**src/rtl/inst_prefetch_queue.sv**
```systemverilog
// Instruction prefetch queue: sequential word fetches over a req/ack bus, DEPTH-entry PC-tagged buffer.
// Define IPQ_BYPASS_EN to let an acknowledged word reach the core in the same cycle when the queue is empty.
module inst_prefetch_queue #(
    parameter int unsigned DEPTH    = 4,
    parameter logic [31:0] RESET_PC = 32'h0000_0000
) (
    input  logic        CK_REF,
    input  logic        RST_N,
    input  logic        HALT,
    input  logic        FLUSH,
    input  logic [31:0] FLUSH_ADDR,
    output logic        IMEM_REQ,
    output logic [31:0] IMEM_ADDR,
    input  logic        IMEM_ACK,
    input  logic [31:0] IMEM_RDATA,
    output logic        INST_VALID,
    output logic [31:0] INST_DATA,
    output logic [31:0] INST_PC,
    input  logic        INST_READY
);

    localparam int unsigned PW = $clog2(DEPTH);
    localparam int unsigned CW = PW + 1;

`ifdef IPQ_BYPASS_EN
    localparam bit BYPASS = 1'b1;
`else
    localparam bit BYPASS = 1'b0;
`endif

    typedef enum logic [1:0] {
        S_IDLE,
        S_REQ,
        S_DISCARD
    } state_t;

    state_t          state;
    logic [31:0]     fetch_pc;
    logic [31:0]     imem_addr_q;
    logic            imem_req_q;
    logic [PW-1:0]   rd_ptr;
    logic [PW-1:0]   wr_ptr;
    logic [CW-1:0]   count;
    logic [31:0]     mem_data [DEPTH];
    logic [31:0]     mem_pc   [DEPTH];

    logic            head_valid;
    logic            ack_live;
    logic            bypass_hit;
    logic            push;
    logic            pop;
    logic [CW-1:0]   count_next;
    logic [31:0]     fetch_pc_next;
    logic            issue_ok;

    // Only an ACK in REQ carries a live word; an ACK in DISCARD belongs to a flushed stream.
    always_comb begin
        head_valid = (count != '0);
        ack_live   = (state == S_REQ) && IMEM_ACK;
        bypass_hit = BYPASS && (count == '0) && ack_live && !FLUSH;
        pop        = head_valid && !HALT && INST_READY;
        push       = ack_live && !FLUSH && !(bypass_hit && !HALT && INST_READY);

        if (FLUSH) begin
            count_next = '0;
        end else begin
            count_next = count + CW'(push) - CW'(pop);
        end

        if (FLUSH) begin
            fetch_pc_next = FLUSH_ADDR & 32'hFFFF_FFFC;
        end else if (ack_live) begin
            fetch_pc_next = fetch_pc + 32'd4;
        end else begin
            fetch_pc_next = fetch_pc;
        end

        // The request about to issue becomes in flight, so the occupancy after this edge must leave room for it.
        issue_ok = !HALT && (count_next < CW'(DEPTH));
    end

    assign INST_VALID = (head_valid || bypass_hit) && !HALT;
    assign INST_DATA  = bypass_hit ? IMEM_RDATA : mem_data[rd_ptr];
    assign INST_PC    = bypass_hit ? fetch_pc   : mem_pc[rd_ptr];
    assign IMEM_REQ   = imem_req_q;
    assign IMEM_ADDR  = imem_addr_q;

    always_ff @(posedge CK_REF or negedge RST_N) begin
        if (!RST_N) begin
            for (int i = 0; i < int'(DEPTH); i++) begin
                mem_data[i] <= '0;
                mem_pc[i]   <= '0;
            end
            wr_ptr <= '0;
            rd_ptr <= '0;
            count  <= '0;
        end else begin
            if (push) begin
                mem_data[wr_ptr] <= IMEM_RDATA;
                mem_pc[wr_ptr]   <= fetch_pc;
                wr_ptr           <= wr_ptr + 1'b1;
            end
            // A pop in the flush cycle is already consumed by the core; snapping rd_ptr covers it.
            if (FLUSH) begin
                rd_ptr <= wr_ptr;
            end else if (pop) begin
                rd_ptr <= rd_ptr + 1'b1;
            end
            count <= count_next;
        end
    end

    always_ff @(posedge CK_REF or negedge RST_N) begin
        if (!RST_N) begin
            state       <= S_IDLE;
            imem_req_q  <= 1'b0;
            imem_addr_q <= RESET_PC;
            fetch_pc    <= RESET_PC;
        end else begin
            fetch_pc <= fetch_pc_next;
            case (state)
                S_IDLE: begin
                    if (issue_ok) begin
                        state       <= S_REQ;
                        imem_req_q  <= 1'b1;
                        imem_addr_q <= fetch_pc_next;
                    end
                end
                S_REQ: begin
                    if (IMEM_ACK) begin
                        if (issue_ok) begin
                            imem_addr_q <= fetch_pc_next;
                        end else begin
                            state      <= S_IDLE;
                            imem_req_q <= 1'b0;
                        end
                    end else if (FLUSH) begin
                        // The bus has no abort, so the stale request rides out to its ACK.
                        state <= S_DISCARD;
                    end
                end
                S_DISCARD: begin
                    if (IMEM_ACK) begin
                        state      <= S_IDLE;
                        imem_req_q <= 1'b0;
                    end
                end
                default: begin
                    state      <= S_IDLE;
                    imem_req_q <= 1'b0;
                end
            endcase
        end
    end

endmodule

```
**config.mk**
```make
export PLATFORM = ihp-sg13g2
export DESIGN_NAME = inst_prefetch_queue
export DESIGN_NICKNAME = d
export VERILOG_FILES = /design/src/rtl/inst_prefetch_queue.sv
export SDC_FILE = /design/constraint.sdc
export NUM_CORES = 1
export LEC_CHECK = 0
export ABC_AREA = 0
export BUFFER_PORTS_ARGS = -buffer_cell sg13g2_buf_2
export CAP_MARGIN = 10
export CORE_MARGIN = 20
export CORE_UTILIZATION = 33
export DETAILED_ROUTE_END_ITERATION = 7
export PLACE_DENSITY = 0.58
export SLEW_MARGIN = 20
export SYNTH_ARGS = -nofsm -noshare
export SYNTH_HDL_FRONTEND = slang
export SYNTH_SLANG_ARGS = --single-unit
```
**constraint.sdc**
```tcl
create_clock -name CK_REF -period 1.85 [get_ports CK_REF]
set_input_delay 0.37 -clock CK_REF [delete_from_list [all_inputs] [get_ports CK_REF]]
set_output_delay 0.37 -clock CK_REF [all_outputs]
set_load 0.02 [all_outputs]
```
==> results.json, run 1 <==
{
  "slowest_delay_ns": 0.30,
  "r2r_end": "mem_data[127]",
  "holdPathStages": 3,
  "grt_pass1_wl_um": 77600,
  "die_h_um": 327,
  "finalCritPeriodShare_pct": 91.5,
  "seq_area_um2": 16200,
  "metal3RoutedLength_um": 24000,
  "crit_required_ns": 1.48,
  "io_pins": 168,
  "cts_setup_buffers": 0,
  "max_freq_mhz": 591,
  "worstSetupStartpointType": "flip-flop",
  "drc": 0,
  "synth_compound_area_share_pct": 1.18,
  "drive_above_1_share_pct": 23.0,
  "synth-seq-cells": 330,
  "report.final.slew_viol_count": 0,
  "tightestPinTransition_ns": 0.292,
  "first_pass_iters": 7,
  "ys_top_cells_by_area": "dfrbpq_1 60%, mux2_1 20%, mux4_1 9.0%",
  "synth_comb_area_leader": "multiplexers",
  "grt_max_degree": 9,
  "outcome": "completed",
  "maxCapViolCount": 0,
  "taps": 0,
  "setup_tns_ns": 0,
  "antenna_found_initial": 0,
  "vias": 8691,
  "clkTransAtPathRegs_ns": 0.02,
  "hold_viol_final": 0,
  "rr_worst_depth": 6,
  "antenna_cells": 0,
  "clock-sinks": 330,
  "holdPathEnd": "fetch_pc[6]",
  "grt_util_all_layers_pct": 6.36,
  "synth_cells": 992,
  "grt.overflow.total": 0,
  "min-delay-start": "FLUSH_ADDR[6]",
  "muxShareOfSynthArea_pct": 28.9,
  "path_class": "flip-flop to primary output",
  "wl_metal4_um": 419,
  "synth_nets": 1062,
  "min_period_ns": 1.69,
  "insertion_delay_ns": 0.28,
  "avgViaCountPerCell": 6.68,
  "avgRoutedWirePerCell_um": 39.9,
  "wl_metal2_um": 27500,
  "area_growth_pct": 18.2,
  "critPathArrivalTime_ns": 1.32,
  "initial_core_util_pct": 33.4,
  "routed_wl_um": 51900,
  "htreeDepth": 3,
  "final_util_pct": 39.5,
  "syn-cell-area_um2": 27100,
  "yosys_warnings": 1,
  "num_rows": 75,
  "synth_xor_area_share_pct": 1.34,
  "gp_congestion": 0.522,
  "clock_path_buffers": 3,
  "cts_root_buf": "buf_16",
  "hold_buffers": 0,
  "worstPathCellList": "buf_8, buf_4, mux4_1, buf_2",
  "die_w_um": 327,
  "rr_startpoint": "state[0]",
  "cts_made_buffers": 51,
  "ctsResizeCount": 0,
  "cts_tree": "done",
  "die_area_um2": 107000,
  "end_kind": "primary output",
  "cp-startpoint": "rd_ptr[0]",
  "setup_viol_count_final": 0,
  "maxSlewHeadroom_pct": 88.4,
  "yosys.area_share.simple_pct": 4.92,
  "grt_pass1_vias": 9940,
  "worstPathMaxFanout": 8,
  "fp.coreArea_um2": 81100,
  "drtIter0Drc": 368,
  "slowest_stage": "mux4_1",
  "ys_types": 34,
  "synth.largest_area_cell": "dfrbpq_1",
  "peakVddDrop_mv": 10.0,
  "final_antenna_net_count": 0,
  "hold_class": "input port to flip-flop",
  "yosysTopAreaCellShare_pct": 59.6,
  "pwr_density_cell_nw_per_um2": 856,
  "portBuffers": 165,
  "nets": 1366,
  "total_power_mw": 27.4,
  "clock_skew_ns": 0.00744,
  "nFillCells": 4708,
  "p_leak_nw": 3330,
  "place_hpwl_um": 39300,
  "synth_area_per_cell_um2": 27.3,
  "r2r_setup_slack_ns": 0.21,
  "drv_fanout": 0,
  "rsz0062_at_grt": "false",
  "multiInputGateArea_um2": 9840,
  "synth-seq-area-share_pct": 59.6
}
==> synth_stat cells <==
cell,number
a21o_1,1
a21oi_1,8
a221oi_1,3
a22oi_1,6
and2_1,8
and3_1,5
and4_1,6
buf_1,44
buf_16,1
buf_2,22
buf_4,19
buf_8,9
dfrbpq_1,330
inv_1,8
mux2_1,297
mux4_1,64
nand2_1,40
nand2_2,2
nand2b_1,3
nand3_1,17
nand3b_1,4
nand4_1,7
nor2_1,17
nor2b_1,11
nor3_1,5
nor3_2,1
nor4_1,3
nor4_2,2
o21ai_1,14
or2_1,2
or3_1,3
or4_1,5
xnor2_1,16
xor2_1,9
==> layout by cell type (no fill, tap or decap), drive strengths merged, types with 7 or more instances in the layout <==
cell / synthesis / layout
nand2: 42 / 42
and2: 8 / 8
xor2: 9 / 9
dfrbpq: 330 / 330
nand4: 7 / 7
nor2b: 11 / 11
a21oi: 8 / 8
buf: 95 / 404
mux4: 64 / 64
o21ai: 14 / 14
nand3: 17 / 17
inv: 8 / 8
xnor2: 16 / 16
mux2: 297 / 297
nor2: 17 / 17
==> cell families (layout without fill, tap and decap cells) <==
family / Yosys count / after routing
XOR/XNOR: 25 / 25
AO/OA/AOI/OAI: 32 / 32
AND/OR/NAND/NOR: 141 / 141
buffers and inverters: 103 / 412
flip-flops: 330 / 330
multiplexers: 361 / 361
==> report_power, final <==
group	internal [mW]	switching, mW	total [mW]
Combinational	3.67	2.69	6.36
Clock	4.55	2.17	6.73
Sequential	13.4	0.952	14.3
Total	21.6	5.82	27.4
==> how the worst max path moves through the flow <==
stage	to	slack (ns)	cells past startpoint
2_1_floorplan	IMEM_ADDR[23]	0.33	8
3_3_place_gp	mem_data[36]	0.04	8
3_5_place_dp	mem_data[122]	0.001	7
4_1_cts	INST_DATA[9]	0.01	4
5_1_grt	mem_data[36]	0.02	7
6_report	INST_PC[9]	0.16	4
==> worst max-delay path, delay by kind of cell, from the launching register on <==
kind | cells | cell delay (ns)
buffers and inverters | 3 | 0.46
multiplexers | 1 | 0.30
flip-flops | 1 | 0.29
==> per-layer routing <==
layer	global-route usage [%]	vias to the layer above	part of all wire [%]
Metal1	-	4549	-
Metal2	15.3	4083	53
Metal3	10.6	59	46
Metal4	0.0159	0	0.81
Metal5	0	-	0
==> flip-flops by register name (all words and copies together), names as in the netlist <==
signal / count
mem_data: 128
mem_pc: 128
IMEM_ADDR: 32
fetch_pc: 32
count: 3
rd_ptr: 2
state: 2
wr_ptr: 2
IMEM_REQ: 1
==> layout make-up <==
class | instances | area share [%]
multi-input combinational | 559 | 30.7
inverter | 8 | 0.136
sequential | 330 | 50.5
timing repair buffer | 346 | 10.5
clock buffer | 58 | 8.21
==> stage by stage <==
| step | instance area (µm²) | setup slack, ns | hold WS [ns] | std cells |
|---|---|---|---|---|
| floorplan | 27100 | 0.329 | 0.287 | 992 |
| global placement | 29400 | 0.0401 | 0.308 | 1243 |
| detailed placement | 29400 | 0.00128 | 0.309 | 1243 |
| CTS | 32000 | 0.0143 | 0.236 | 1301 |
| global route | 32000 | 0.0186 | 0.254 | 1301 |
| finish | 32000 | 0.158 | 0.291 | 1301 |
Power figures use the tool's default switching activity.
==> inputs of run 2 (changes only) <==
--- a/config.mk
+++ b/config.mk
@@ -8,10 +8,11 @@
 export ABC_AREA = 0
 export BUFFER_PORTS_ARGS = -buffer_cell sg13g2_buf_2
 export CAP_MARGIN = 10
+export CORE_ASPECT_RATIO = 1.4
 export CORE_MARGIN = 20
 export CORE_UTILIZATION = 33
 export DETAILED_ROUTE_END_ITERATION = 7
-export PLACE_DENSITY = 0.58
+export PLACE_DENSITY = 0.6
 export SLEW_MARGIN = 20
 export SYNTH_ARGS = -nofsm -noshare
 export SYNTH_HDL_FRONTEND = slang
==> constraint.sdc (replaced) <==
create_clock -name CK_REF -period 1.5 [get_ports CK_REF]
set_input_delay 0 -clock CK_REF [delete_from_list [all_inputs] [get_ports CK_REF]]
set_output_delay 0 -clock CK_REF [all_outputs]
set_load 0.02 [all_outputs]
==> run 2 against run 1 <==
  * Register-to-register slack lost 0.14 ns
  * Clock skew is essentially flat
  * Routed wire length grew 1.7%
  * Via count grew 5.0%
  * Count of clock-buffer cells in the layout is the same
  * Final cell count grew 7.9%
  * Non-clock buffer count grew 103
  * Flip-flop and latch count is the same
  * Critical path type is now flip-flop to flip-flop
==> results.json, run 2 (synthesis results as in run 1) <==
{
  "clock-sinks": 330,
  "final_util_pct": 41.1,
  "p_leak_nw": 3290,
  "multiInputGateArea_um2": 9890,
  "routed_wl_um": 52800,
  "die_h_um": 379,
  "setup_tns_ns": 0,
  "fp.coreArea_um2": 81400,
  "metal2_usage_pct": 15.4,
  "hold_viol_final": 0,
  "nFillCells": 4597,
  "r2r_end": "IMEM_ADDR[15]",
  "setup_viol_count_final": 0,
  "avgViaCountPerCell": 6.50,
  "grt_max_degree": 9,
  "post_layout_nonfiller_instances": 1404,
  "maxSlewHeadroom_pct": 87.1,
  "drc": 0,
  "avgRoutedWirePerCell_um": 37.6,
  "cp-startpoint": "fetch_pc[5]",
  "rr_worst_depth": 9,
  "worstPathMaxFanout": 7,
  "stdcell_area_um2": 33400,
  "num_rows": 89,
  "htreeDepth": 3,
  "grt.overflow.total": 0,
  "vias": 9123,
  "fin_ws_ns": 0.0746,
  "finalCritPeriodShare_pct": 95.0,
  "mostFrequentLayoutCell": "dfrbpq_1",
  "io_pins": 168,
  "seq_area_um2": 16200,
  "dpl_cell_area_um2": 29500,
  "total_power_mw": 33.9,
  "busiest_layer": "Metal2",
  "min_period_ns": 1.43,
  "drv_fanout": 0,
  "initial_core_util_pct": 33.3,
  "outcome": "completed",
  "use_metal3_pct": 11.1,
  "grt_util_all_layers_pct": 6.51,
  "tightestPinTransition_ns": 0.322,
  "gp_congestion": 0.526,
  "rsz0062_at_grt": "true",
  "insertion_delay_ns": 0.28,
  "place_ws_ns": -0.0650,
  "clkTransAtPathRegs_ns": 0.03,
  "metal4_usage_pct": 0,
  "critPathArrivalTime_ns": 1.58,
  "nets": 1469,
  "path_class": "flip-flop to flip-flop",
  "antenna_found_initial": 0,
  "antenna_cells": 0,
  "cts_root_buf": "buf_16",
  "rr_startpoint": "fetch_pc[5]",
  "area_growth_pct": 23.3,
  "cts_tree": "done",
  "crit_required_ns": 1.66,
  "clock_skew_ns": 0.00779,
  "hold_class": "input port to asynchronous set/reset pin",
  "max_freq_mhz": 702,
  "drive_above_1_share_pct": 22.5,
  "pwr_density_cell_nw_per_um2": 1010,
  "crit_path_end": "IMEM_ADDR[15]",
  "place_hpwl_um": 39500,
  "grt_pass1_vias": 10400,
  "reg.largest.list": "mem_data: 128 flops, mem_pc: 128 flops",
  "final_antenna_net_count": 0,
  "maxCapViolCount": 0,
  "portBuffers": 165,
  "fin_hold_ws_ns": 0.0457,
  "report.final.slew_viol_count": 0,
  "first_pass_iters": 4,
  "cts_made_buffers": 51,
  "drtIter0Drc": 296,
  "taps": 0,
  "die_w_um": 282,
  "mostFrequentLayoutCells": "326 x dfrbpq_1, 297 x mux2_1, 208 x buf_2",
  "grt_pass1_wl_um": 79800,
  "dp.cells": 1263,
  "die_area_um2": 107000,
  "peakVddDrop_mv": 9.90,
  "clock_path_buffers": 3,
  "r2r_setup_slack_ns": 0.07,
  "worstSetupStartpointType": "flip-flop",
  "end_kind": "flip-flop"
}
## run 2: cell type report
class | count | area share (%)
Clock buffer | 58 | 7.87
Multi-Input combinational cell | 559 | 29.6
Inverter | 8 | 0.130
Sequential cell | 330 | 48.4
Timing Repair Buffer | 449 | 14.0
## run 2: critical path, stage by stage, from the launching register on
cell,delay (ns)
dfrbpq_2,0.19
nand4_1,0.12
buf_2,0.13
nor4_2,0.15
buf_8,0.14
buf_1,0.08
nand2_2,0.11
xnor2_1,0.12
mux2_1,0.14
mux2_1,0.11
## run 2: timing repair
item	CTS	global route
setup buffers	1	19
resized for setup	2	14
hold endpoints to repair	170	0
pin swaps	0	8
setup endpoints to repair	26	240
hold buffers	64	0
## run 2: worst min path at each step
stage,end,depth (start not counted),from
final,fetch_pc[21],1,RST_N
after global placement,state[1],2,IMEM_ACK
after CTS,fetch_pc[21],1,RST_N
after global routing,fetch_pc[21],1,RST_N
after floorplan,INST_VALID,1,HALT
after detailed placement,state[1],2,IMEM_ACK
## run 2: report_power, final
group | internal [mW] | switching, mW
Combinational | 4.59 | 3.32
Sequential | 16.5 | 1.17
Clock | 5.61 | 2.70
Total | 26.7 | 7.19
## run 2: metal layers
metal | share of wire [%] | wire (µm)
Metal4 | 0.58 | 306
Metal3 | 48 | 25500
Metal2 | 51 | 27000
Metal5 | 0 | 0
